<file path="src/rtl/instruction_issue_pkg.sv">
// Shared types for the ID->IX interface: execution pipe encoding, decoded
// instruction payload, and register-file geometry.
package instruction_issue_pkg;

    localparam int REG_WIDTH     = 5;
    localparam int NUM_REGS      = 32;
    localparam int NUM_EXE_PIPES = 4;

    localparam int EXE_PIPE_ID_ALU = 0;
    localparam int EXE_PIPE_ID_MUL = 1;
    localparam int EXE_PIPE_ID_DIV = 2;
    localparam int EXE_PIPE_ID_LSU = 3;

    // One-hot encoding: bit EXE_PIPE_ID_x selects pipe x, so it doubles as the ix_valid pattern.
    typedef enum logic [NUM_EXE_PIPES-1:0] {
        EXE_PIPE_INVALID = 4'b0000,
        EXE_PIPE_ALU     = 4'b0001,
        EXE_PIPE_MUL     = 4'b0010,
        EXE_PIPE_DIV     = 4'b0100,
        EXE_PIPE_LSU     = 4'b1000
    } exe_pipe_e;

    typedef struct packed {
        logic [REG_WIDTH-1:0] a1;
        logic [REG_WIDTH-1:0] a2;
        logic [REG_WIDTH-1:0] rd;
        logic                 register_write;
        exe_pipe_e            exe_pipe;
        logic [2:0]           funct3;
        logic [31:0]          imm;
    } id_ix_inf_t;

endpackage

</file>
<file path="src/rtl/instruction_issue_chk.sv">
// Runtime checks for the issue stage: no dropped pushes, dispatch strobe one-hot.
module instruction_issue_chk #(
    parameter int NP = 4
) (
    input logic          clk,
    input logic          rst,
    input logic          push_err_i,
    input logic [NP-1:0] ix_valid_i
);

    // Sampled every cycle outside reset.
    always_ff @(posedge clk) begin
        if (!rst) begin
            assert (!push_err_i) else $error("issue queue overflow: instruction dropped");
            assert ($onehot0(ix_valid_i)) else $error("ix_valid not one-hot");
        end
    end

endmodule

</file>
<file path="src/rtl/issue_queue.sv">
// Generic synchronous FIFO with flush; a push while full is accepted only
// when a pop happens in the same cycle, otherwise it is dropped and flagged.
module issue_queue #(
    parameter int DEPTH = 4,
    parameter int WIDTH = 8,
    localparam int AW   = $clog2(DEPTH)
) (
    input  logic             clk,
    input  logic             rst,
    input  logic             flush_i,
    input  logic             push_i,
    input  logic [WIDTH-1:0] data_i,
    input  logic             pop_i,
    output logic [WIDTH-1:0] data_o,
    output logic [AW:0]      count_o,
    output logic             push_err_o
);

    localparam logic [AW:0]   DEPTH_C = (AW+1)'(DEPTH);
    localparam logic [AW:0]   ONE_C   = (AW+1)'(1);
    localparam logic [AW-1:0] ONE_P   = AW'(1);

    logic [WIDTH-1:0] mem_q [DEPTH];
    logic [AW-1:0]    wr_ptr_q, wr_ptr_d;
    logic [AW-1:0]    rd_ptr_q, rd_ptr_d;
    logic [AW:0]      count_q, count_d;
    logic             push_ok_s;
    logic             pop_ok_s;

    assign push_ok_s  = push_i && ((count_q < DEPTH_C) || pop_i);
    assign pop_ok_s   = pop_i && (count_q != '0);
    assign push_err_o = push_i && !push_ok_s && !flush_i;
    assign data_o     = mem_q[rd_ptr_q];
    assign count_o    = count_q;

    // Next-state for pointers and occupancy; flush empties the queue outright.
    always_comb begin
        wr_ptr_d = wr_ptr_q;
        rd_ptr_d = rd_ptr_q;
        count_d  = count_q;
        if (flush_i) begin
            wr_ptr_d = '0;
            rd_ptr_d = '0;
            count_d  = '0;
        end else begin
            wr_ptr_d = push_ok_s ? (wr_ptr_q + ONE_P) : wr_ptr_q;
            rd_ptr_d = pop_ok_s  ? (rd_ptr_q + ONE_P) : rd_ptr_q;
            case ({push_ok_s, pop_ok_s})
                2'b10:   count_d = count_q + ONE_C;
                2'b01:   count_d = count_q - ONE_C;
                default: count_d = count_q;
            endcase
        end
    end

    // Pointer and count registers.
    always_ff @(posedge clk) begin
        if (rst) begin
            wr_ptr_q <= '0;
            rd_ptr_q <= '0;
            count_q  <= '0;
        end else begin
            wr_ptr_q <= wr_ptr_d;
            rd_ptr_q <= rd_ptr_d;
            count_q  <= count_d;
        end
    end

    // Payload storage is not reset; only slots below count are ever read.
    always_ff @(posedge clk) begin
        if (push_ok_s && !flush_i) begin
            mem_q[wr_ptr_q] <= data_i;
        end
    end

endmodule

</file>
<file path="src/rtl/instruction_issue.sv">
// Issue stage: in-order queue, register scoreboard and single-pipe dispatch
// of the queue head once operands are free and the target pipe is ready.
module instruction_issue
    import instruction_issue_pkg::*;
#(
    parameter int QUEUE_DEPTH  = 4,
    parameter int STALL_MARGIN = 2
) (
    input  logic                     clk,
    input  logic                     rst,
    input  logic                     wb_do_branch,
    input  logic                     id_valid,
    input  id_ix_inf_t               id_ix_inf,
    input  logic                     wb_valid,
    input  logic [REG_WIDTH-1:0]     wb_rd,
    input  logic [NUM_EXE_PIPES-1:0] pipe_ready,
    output logic                     ix_stall,
    output logic [NUM_EXE_PIPES-1:0] ix_valid,
    output id_ix_inf_t               ix_inf
);

    localparam int              CW        = $clog2(QUEUE_DEPTH) + 1;
    localparam int              IW        = $bits(id_ix_inf_t);
    localparam logic [CW-1:0]   STALL_LVL = CW'(QUEUE_DEPTH - STALL_MARGIN);

    logic                       push_s;
    logic                       dispatch_s;
    logic                       push_err_s;
    logic [IW-1:0]              head_bits_s;
    id_ix_inf_t                 head_s;
    logic [CW-1:0]              count_s;
    logic [NUM_REGS-1:0]        busy_q, busy_d;
    logic [NUM_EXE_PIPES-1:0]   ix_valid_q, ix_valid_d;
    id_ix_inf_t                 ix_inf_q;

    assign push_s = id_valid && !wb_do_branch && (id_ix_inf.exe_pipe != EXE_PIPE_INVALID);

    issue_queue #(
        .DEPTH (QUEUE_DEPTH),
        .WIDTH (IW)
    ) u_queue (
        .clk        (clk),
        .rst        (rst),
        .flush_i    (wb_do_branch),
        .push_i     (push_s),
        .data_i     (id_ix_inf),
        .pop_i      (dispatch_s),
        .data_o     (head_bits_s),
        .count_o    (count_s),
        .push_err_o (push_err_s)
    );

    assign head_s = id_ix_inf_t'(head_bits_s);

    // Dispatch needs a head with free sources, free destination, and its pipe ready.
    always_comb begin
        dispatch_s = (count_s != '0)
                  && !busy_q[head_s.a1]
                  && !busy_q[head_s.a2]
                  && !(head_s.register_write && busy_q[head_s.rd])
                  && (|(pipe_ready & head_s.exe_pipe));
        ix_valid_d = (dispatch_s && !wb_do_branch) ? head_s.exe_pipe : '0;
    end

    // Scoreboard: writeback clear first, then dispatch set; x0 is never busy.
    always_comb begin
        busy_d = '0;
        for (int r = 1; r < NUM_REGS; r++) begin
            busy_d[r] = !wb_do_branch
                     && ((dispatch_s && head_s.register_write && (head_s.rd == REG_WIDTH'(r)))
                      || (busy_q[r] && !(wb_valid && (wb_rd == REG_WIDTH'(r)))));
        end
    end

    // Control state registers.
    always_ff @(posedge clk) begin
        if (rst) begin
            busy_q     <= '0;
            ix_valid_q <= '0;
        end else begin
            busy_q     <= busy_d;
            ix_valid_q <= ix_valid_d;
        end
    end

    // Dispatched payload; only meaningful while ix_valid is set.
    always_ff @(posedge clk) begin
        if (dispatch_s) begin
            ix_inf_q <= head_s;
        end
    end

    assign ix_valid = ix_valid_q;
    assign ix_inf   = ix_inf_q;
    assign ix_stall = (count_s >= STALL_LVL);

    instruction_issue_chk #(
        .NP (NUM_EXE_PIPES)
    ) u_chk (
        .clk        (clk),
        .rst        (rst),
        .push_err_i (push_err_s),
        .ix_valid_i (ix_valid_q)
    );

endmodule
</file>
<file path="config.mk">
export PLATFORM = ihp-sg13g2
export DESIGN_NAME = instruction_issue
export DESIGN_NICKNAME = d
export VERILOG_FILES = /design/src/rtl/instruction_issue_pkg.sv /design/src/rtl/instruction_issue_chk.sv /design/src/rtl/issue_queue.sv /design/src/rtl/instruction_issue.sv
export SDC_FILE = /design/constraint.sdc
export NUM_CORES = 1
export LEC_CHECK = 0
export BUFFER_PORTS_ARGS = -buffer_cell sg13g2_buf_2
export CORE_ASPECT_RATIO = 2
export CORE_MARGIN = 20
export CORE_UTILIZATION = 50
export CTS_CLUSTER_SIZE = 4
export DETAILED_ROUTE_END_ITERATION = 7
export PLACE_DENSITY = 0.79
export SYNTH_ARGS = -nofsm -noshare
export SYNTH_HDL_FRONTEND = slang
export SYNTH_SLANG_ARGS = --single-unit
</file>
<file path="constraint.sdc">
create_clock -name clk -period 5.35 [get_ports clk]
set_input_delay 1.07 -clock clk [delete_from_list [all_inputs] [get_ports clk]]
set_output_delay 1.07 -clock clk [all_outputs]
set_load 0.01 [all_outputs]
</file>
-- Word level (Yosys, flattened, before mapping)
Memory sizes are Yosys's and may differ from the RTL's. A register that Yosys moved wholly into a read port is not among the register bits.
Index checks and enable logic that the tools add are counted.
- flip-flop bits (word level): 98
- bits in writable memories: 220
- bits of input ports: 69
- output and inout port bits: 60
- word-level logic and storage cells: 309
- memories: 1
- $add $sub $neg: 4
- order comparisons: 5
- equality and inequality tests: 64
- muxes and demuxes: 11
- bitwise operators: 2
- reduce and logical (&&, ||, !) cells: 209
- memory list (memory ; depth ; width ; rd ports ; clocked after memory_dff ; write ports ; RTL line ; RTL):
    u_queue.mem_q ; 4 ; 55 ; 1 ; 1 ; 1 ; issue_queue.sv:23 ; logic [WIDTH-1:0] mem_q [DEPTH];
- operators by type and width (cell ; count):
    equality test 5 bit, second input constant ; 32
    logical AND 1 bit ; 136
    equality test 5 x 4 -> 1 bit, second input constant ; 16
    equality test 5 x 3 -> 1 bit, second input constant ; 8
    zero test 1 bit ; 35
    logical OR 1 bit ; 32
    equality test 5 x 2 -> 1 bit, second input constant ; 4
    less-than comparator 5 x 6 -> 1 bit, second input constant ; 3
    binary-select mux 1 bit (select 5 bit) ; 3
    equality test 5 x 1 -> 1 bit, second input constant ; 2
    case mux 3 bit (2 select lines) ; 1
    two-way mux 1 bit ; 5
    adder 2 x 1 -> 2 bit, second input constant ; 2
    AND 4 bit ; 1
    two-way mux 2 bit ; 2
    nonzero test 4 bit ; 1
    OR reduction 2 bit ; 2
    OR reduction 4 bit ; 1
    adder 3 x 1 -> 3 bit, second input constant ; 1
    >= comparator 3 x 2 -> 1 bit, second input constant ; 1
    less-than comparator 3 bit, second input constant ; 1
    nonzero test 3 bit ; 1
    subtractor 3 x 1 -> 3 bit, second input constant ; 1
    equality test 2 x 1 -> 1 bit, second input constant ; 1
    3 further kinds ; 3

-- Logic depth before layout (Yosys ltp)
Gate-level depths: netlist (run 1).
- depth after elaboration: 12
- mapped depth: 15
- mapped depth without buffers: 8

-- By module
Synthesis (run 1) repeated with hierarchy kept, for this count alone.
- cells, all modules: 997
- area, all modules: 27669.4 um2
- by module, submodules not included (module ; times used ; cells an instance ; area an instance (um2) ; sequential area each (um2)):
    issue_queue ; 1 ; 596 ; 18985.8 ; 11218.4
    instruction_issue ; 1 ; 401 ; 8683.6 ; 4409.0

-- Worst setup path before layout (run 1)
OpenSTA, ideal clock, no wires.
- kind: input to register
- start: input port pipe_ready[3]
- end: memory u_queue.mem_q[1][10] in the netlist's numbering
- setup time: 122 ps
- arrival time: 2149 ps
- required time: 5228 ps
- path slack: 3079 ps
- stages on the path: 10
- path buffers: 4
- path through: a22oi_1 a221oi_1 and4_1 buf_2 nand3_1 buf_4 a21oi_2 buf_8 buf_16 mux2_1
- cells in the longest elaborated chain, start to end: 8
- RTL lines (what ; RTL line ; RTL):
    start, declared ; instruction_issue.sv:16 ; input logic [NUM_EXE_PIPES-1:0] pipe_ready,
    AND 4 bit ; instruction_issue.sv:61 ; && (|(pipe_ready & head_s.exe_pipe));
    OR reduction 4 bit ; instruction_issue.sv:61 ;
    logical AND 1 bit ; instruction_issue.sv:61 ;
    logical OR 1 bit ; issue_queue.sv:30 ; assign push_ok_s = push_i && ((count_q < DEPTH_C) || pop_i);
    logical AND 1 bit ; issue_queue.sv:30 ;
    logical AND 1 bit ; issue_queue.sv:71 ; if (push_ok_s && !flush_i) begin
    two-way mux 1 bit ; issue_queue.sv:71 ;
    two-way mux 1 bit (not written as such) ; issue_queue.sv:72 ; mem_q[wr_ptr_q] <= data_i;
    end, declared ; issue_queue.sv:23 ;
No other way between the ends.

==> results.json, run 1 <==
{
  "status": "finished, violations left",
  "failed_checks": "max-fanout violations",
  "n_tap_cell": 0,
  "path_max_fanout": 8,
  "critPathBufInv": 6,
  "synth.avg_cell_area_um2": 26.6,
  "coreArea_um2": 54500,
  "antenna_found_initial": 1,
  "regToRegEndpoint": "u_queue.mem_q[1][7]$_DFFE_PP_",
  "dp_hpwl_mm": 38.7,
  "root_buffer": "buf_16",
  "cp_top_family": "buffers and inverters",
  "route.antenna.remaining_nets": 0,
  "cap_violations": 0,
  "fillerInstances": 2449,
  "cpMostUsedCell": "buf_1",
  "initial_core_util_pct": 50.7,
  "cts.sinks": 319,
  "die_h_um": 372,
  "cts_buffers": 97,
  "die_x_um": 206,
  "wl_per_cell_um": 32.3,
  "cts_tree": "done",
  "start_kind": "register",
  "mostFrequentLayoutCells": "319 x dfrbpq_1, 319 x tiehi, 294 x mux2_1",
  "vias_per_cell": 6.10,
  "hold_ws_ns": 0.278,
  "insertion_delay_ns": 0.32,
  "yosysUniqueCellTypes": 33,
  "hold_path.class": "reg2reg",
  "ir_worst_vdd_mv": 5.72,
  "path_clk_slew_ns": 0.02,
  "synth_comb_area_leader": "multiplexers",
  "post-cts-setup-buffer-count": 0,
  "yosysSeqAreaShare_pct": 56.6,
  "dieArea_um2": 76700,
  "drv_fanout": 1,
  "slew_headroom_pct": 73.1,
  "hold_viol_final": 0,
  "fin_util_pct": 63.3,
  "final-seq-area_um2": 15600,
  "crit_chain": "buf_1, buf_1, mux4_1, a22oi_1, a221oi_1, and4_1, nand3_1, buf_1, a21oi_2, buf_1, buf_1, buf_1, mux2_1",
  "rr_worst_depth": 13,
  "min_to": "ix_inf[39]$_DFFE_PP_",
  "min_from": "ix_inf[39]$_DFFE_PP_",
  "drv_slew": 0,
  "power_leakage_nw": 1540,
  "cp.required_ns": 5.54,
  "holdBufCountCts": 0,
  "drive_above_1_share_pct": 14.6,
  "timing.fmax_ghz": 0.276,
  "dr.pass1.iters": 5,
  "antenna-diode-count": 0,
  "multi_input_area_um2": 10200,
  "place_congestion": 0.533,
  "r2r_setup_slack_ns": 1.73,
  "end_kind": "register",
  "grt_max_degree": 17,
  "crit_type": "reg2reg",
  "worstPathArrival_ns": 3.82,
  "nets": 1649,
  "synth_compound_area_share_pct": 2.37,
  "rsz0062_at_grt": "false",
  "port_buffers": 128,
  "muxShareOfSynthArea_pct": 29.1,
  "synth_warnings": 1,
  "tightest_slew_ns": 0.675,
  "track_usage_pct": 8.92,
  "finalSetupViolations": 0,
  "fin_crit_sh_pct": 67.7,
  "cts_resized": 0,
  "synth-xor-area-share_pct": 0.0526,
  "grt_pass1_wl_mm": 76.5,
  "synth_area_um2": 27600,
  "netlist_instances": 1037,
  "layout_min_cycle_time_ns": 3.62,
  "fin_worst_skew_ns": 0.0128,
  "ys_ff_latch": 319,
  "ios": 129,
  "worst_hold_path.num_cells": 2,
  "route.detailed.drc": 0,
  "synth_simple_gate_area_share_pct": 5.45,
  "grt.overflow.total": 0,
  "syn_to_final_growth_pct": 24.9,
  "totalWireLength_mm": 51.1,
  "cts_buffer_depth": 3,
  "rows": 87,
  "p_per_area_nw_per_um2": 239,
  "num_vias": 9634,
  "grt_pass1_vias": 10300,
  "crit_slowest_cell": "buf_1",
  "h-tree-depth": 4,
  "fin_tns_setup_ns": 0,
  "max_stage_delay_ns": 0.34,
  "drt_iter0_drc": 511
}
## kinds of logic (layout without fill, tap and decap cells)
group           count (synthesis)  count (layout)
xor+xnor                        1               1
other cells                     1             319
buf+inv                       116             340
compound gates                 64              64
simple gates                  171             171
flops                         319             319
mux                           365             365
## synth_stat cells
cell type | number | area (um2)
nand3b_1 | 3 | 38.1
buf_1 | 21 | 152
nand3_1 | 44 | 399
and3_1 | 3 | 38.1
nor4_1 | 1 | 10.9
nor3_1 | 7 | 63.5
xnor2_1 | 1 | 14.5
mux2_1 | 294 | 5330
a221oi_1 | 6 | 87.1
and4_1 | 1 | 14.5
o21ai_1 | 39 | 354
nand2_1 | 47 | 341
nor2_1 | 19 | 138
nor2b_1 | 7 | 63.5
a21oi_1 | 6 | 54.4
buf_4 | 14 | 203
a21o_1 | 2 | 25.4
mux4_1 | 71 | 2710
or3_1 | 1 | 12.7
a22oi_1 | 7 | 75.9
or2_1 | 4 | 36.3
buf_2 | 10 | 90.7
nand4_1 | 6 | 65.3
buf_8 | 13 | 307
and2_1 | 13 | 118
nor2b_2 | 2 | 25.4
inv_1 | 41 | 223
a21oi_2 | 4 | 58.1
nand2b_1 | 9 | 81.6
dfrbpq_1 | 319 | 15600
tiehi | 1 | 7.26
or4_1 | 4 | 58.1
buf_16 | 17 | 771
## power breakdown
group	switching, mW	internal, mW	total (mW)
registers	0.144	3.76	3.90
clock network	0.939	2.62	3.56
logic	0.332	0.453	0.786
total	1.42	6.83	8.25
## worst max path at each step
stage	start	to	slack (ns)	depth (start not counted)
finish	register	u_queue.mem_q[1][7]$_DFFE_PP_	1.73	13
global route	register	u_queue.mem_q[1][37]$_DFFE_PP_	1.49	14
CTS	register	u_queue.mem_q[1][37]$_DFFE_PP_	1.71	13
detailed placement	register	u_queue.mem_q[1][37]$_DFFE_PP_	1.74	14
global placement	register	u_queue.mem_q[1][7]$_DFFE_PP_	1.89	14
floorplan	pipe_ready[3]	u_queue.mem_q[1][10]$_DFFE_PP_	3.08	10
## tightest hold or removal path: cells and delay by family, from the launching register on
kind / cells / cell delay, ns
compound gates: 1 / 0.04
flops: 1 / 0.17
simple gates: 1 / 0.04
## through the flow
step | instances | total power [mW] | setup WS [ns] | cell area, um2
finish | 1579 | 8.25 | 1.73 | 34500
CTS | 1579 | 8.29 | 1.71 | 34500
floorplan | 1355 | 4.41 | 3.08 | 29900
global route | 1579 | 8.48 | 1.49 | 34500
detailed placement | 1481 | 4.71 | 1.74 | 30100
global placement | 1481 | 4.69 | 1.89 | 30100
## layer usage
layer	wire [um]	vias to the layer above	global-route usage (%)
Metal4	2940	8	0.739
Metal1	-	4890	-
Metal5	37	-	0
Metal2	28900	4379	24.3
Metal3	19200	357	12.1
## registers in the layout, indices dropped and copies added, names as in the netlist, named ones only
| name | cells |
|---|---|
| busy_q | 31 |
| ix_inf | 55 |
| ix_valid | 4 |
| u_queue.count_o | 3 |
| u_queue.mem_q | 220 |
| u_queue.rd_ptr_q | 2 |
| u_queue.wr_ptr_q | 2 |
## layout make-up
cell class,count,share of cell area [%]
multi-input combinational,601,29.6
clock inverter,1,0.0158
tie,319,6.72
inverter,41,0.647
clock buffer,97,12.8
sequential,319,45.3
timing repair buffer,201,4.91
Note: power is estimated with default switching activity, not from simulation.
==> inputs of run 2 (changes only) <==
clock period = 3.7 ns   (was 5.35 ns; I/O delays follow)
==> run 2 against run 1 <==
Against the previous run:
- clock-buffer cell count stayed put
- wire length is 3.4% higher
- register-to-register slack worse by 1.4 ns
- critical path type unchanged
- the flow still finishes with violations (max-fanout violations)
- non-clock buffer count is 8 higher
- flip-flop and latch count stayed put
- worst setup slack worse by 1.4 ns
- clock skew is 0.0035 ns lower
- final area is 0.29% higher
- largest cell class unchanged
==> results.json, run 2 (same netlist as run 1, synthesis figures left out) <==
{
  "end_kind": "register",
  "drv_slew": 0,
  "initial_core_util_pct": 50.7,
  "rows": 87,
  "rr_worst_depth": 11,
  "crit_chain": "buf_1, mux4_1, nand2_1, a221oi_1, a221oi_1, and4_1, nand3_1, a21oi_2, buf_1, buf_1, mux2_1",
  "fin_crit_sh_pct": 91.5,
  "slew_headroom_pct": 69.2,
  "dieArea_um2": 76700,
  "syn_to_final_growth_pct": 25.3,
  "r2r_setup_slack_ns": 0.31,
  "hold_path.class": "reg2reg",
  "hold_viol_final": 0,
  "dp_hpwl_mm": 40.5,
  "grt_max_degree": 17,
  "cpMostUsedCell": "buf_1",
  "cts_buffers": 97,
  "multi_input_area_um2": 10200,
  "antenna_found_initial": 1,
  "pre_cts_slack_ns": 0.362,
  "root_buffer": "buf_16",
  "route.detailed.drc": 0,
  "ios": 129,
  "h-tree-depth": 4,
  "regToRegEndpoint": "u_queue.mem_q[0][27]$_DFFE_PP_",
  "failed_checks": "max-fanout violations",
  "nets": 1657,
  "start_kind": "register",
  "regMostFlops": "u_queue.mem_q",
  "finalSetupViolations": 0,
  "num_vias": 9776,
  "drt_iter0_drc": 673,
  "insertion_delay_ns": 0.32,
  "p_total_mw": 11.9,
  "final-seq-area_um2": 15600,
  "worstPathArrival_ns": 3.58,
  "cts_buffer_depth": 3,
  "holdBufCountCts": 0,
  "status": "finished, violations left",
  "min_from": "ix_inf[51]$_DFFE_PP_",
  "n_tap_cell": 0,
  "cp.required_ns": 3.89,
  "path_clk_slew_ns": 0.02,
  "cts.sinks": 319,
  "largest_reg_flops": 220,
  "crit_slowest_cell": "mux4_1",
  "min_to": "ix_inf[51]$_DFFE_PP_",
  "crit_type": "reg2reg",
  "drive_above_1_share_pct": 15.3,
  "power_leakage_nw": 1530,
  "path_max_fanout": 8,
  "dr.pass1.iters": 4,
  "fin_tns_setup_ns": 0,
  "cap_violations": 0,
  "port_buffers": 128,
  "cts_resized": 0,
  "drv_fanout": 1,
  "grt.overflow.total": 0,
  "timing.fmax_ghz": 0.295,
  "grt_pass1_vias": 10400,
  "worst_hold_path.num_cells": 2,
  "fillerInstances": 2440,
  "antenna-diode-count": 0,
  "vias_per_cell": 6.16,
  "die_x_um": 206,
  "fin_worst_skew_ns": 0.00929,
  "totalWireLength_mm": 52.8,
  "track_usage_pct": 9.31,
  "layout_min_cycle_time_ns": 3.39,
  "finalWorstSetupSlack_ns": 0.314,
  "grt_pass1_wl_mm": 79.3,
  "mostFrequentLayoutCells": "319 x dfrbpq_1, 319 x tiehi, 294 x mux2_1",
  "place_congestion": 0.539,
  "max_stage_delay_ns": 0.42,
  "tightest_slew_ns": 0.773,
  "cts_tree": "done",
  "wl_per_cell_um": 33.3,
  "route.antenna.remaining_nets": 0,
  "die_h_um": 372,
  "ir_worst_vdd_mv": 4.31,
  "rsz0062_at_grt": "false",
  "coreArea_um2": 54500,
  "p_per_area_nw_per_um2": 345,
  "post-cts-setup-buffer-count": 0
}
-- run 2: changes by cell type in the layout (fill, tap and decap cells not counted), sizes merged --
cell and delta:
buf +8
-- run 2: through the flow --
step	util, %	cell area [um2]	instances	hold WS (ns)
floorplan	-	29900	1355	0.267
global placement	55.4	30200	1489	0.271
detailed placement	55.4	30200	1489	0.277
CTS	63.5	34600	1587	0.282
global route	63.5	34600	1587	0.297
finish	63.5	34600	1587	0.279
-- run 2: power by group --
part	total [mW]	switching (mW)	internal [mW]
sequential	5.64	0.209	5.43
combinational	1.16	0.499	0.658
clock	5.14	1.35	3.79
total	11.9	2.05	9.88
-- run 2: worst max-delay path by stage --
| stage | from | cells after the start | endpoint | slack, ns |
|---|---|---|---|---|
| after detailed placement | register | 11 | u_queue.mem_q[2][9]$_DFFE_PP_ | 0.36 |
| after floorplan | register | 15 | u_queue.mem_q[1][10]$_DFFE_PP_ | 1.71 |
| after CTS | register | 11 | u_queue.mem_q[2][18]$_DFFE_PP_ | 0.33 |
| after global placement | register | 11 | u_queue.mem_q[3][6]$_DFFE_PP_ | 0.39 |
| final | register | 11 | u_queue.mem_q[0][27]$_DFFE_PP_ | 0.31 |
| after global routing | register | 11 | u_queue.mem_q[2][18]$_DFFE_PP_ | 0.1 |
-- run 2: critical path: cells and delay by family, from the launching register on --
family / cells / cell delay, ns
mux: 2 / 0.63
compound gates: 3 / 0.63
simple gates: 3 / 0.75
buf+inv: 3 / 0.92
flops: 1 / 0.33
-- run 2: per-layer routing --
layer / share of wire [%] / wire (um) / track usage, %
Metal2: 56 / 29700 / 25.2
Metal3: 36 / 19000 / 12.0
Metal4: 7.6 / 4020 / 1.66
Metal5: 0.051 / 27 / 0
-- run 2: layout make-up --
class / instances / area share [%]
Timing Repair Buffer: 209 / 5.18
Clock buffer: 97 / 12.7
Multi-Input combinational cell: 601 / 29.5
Sequential cell: 319 / 45.2
Inverter: 41 / 0.645
Clock inverter: 1 / 0.0157
Tie cell: 319 / 6.70
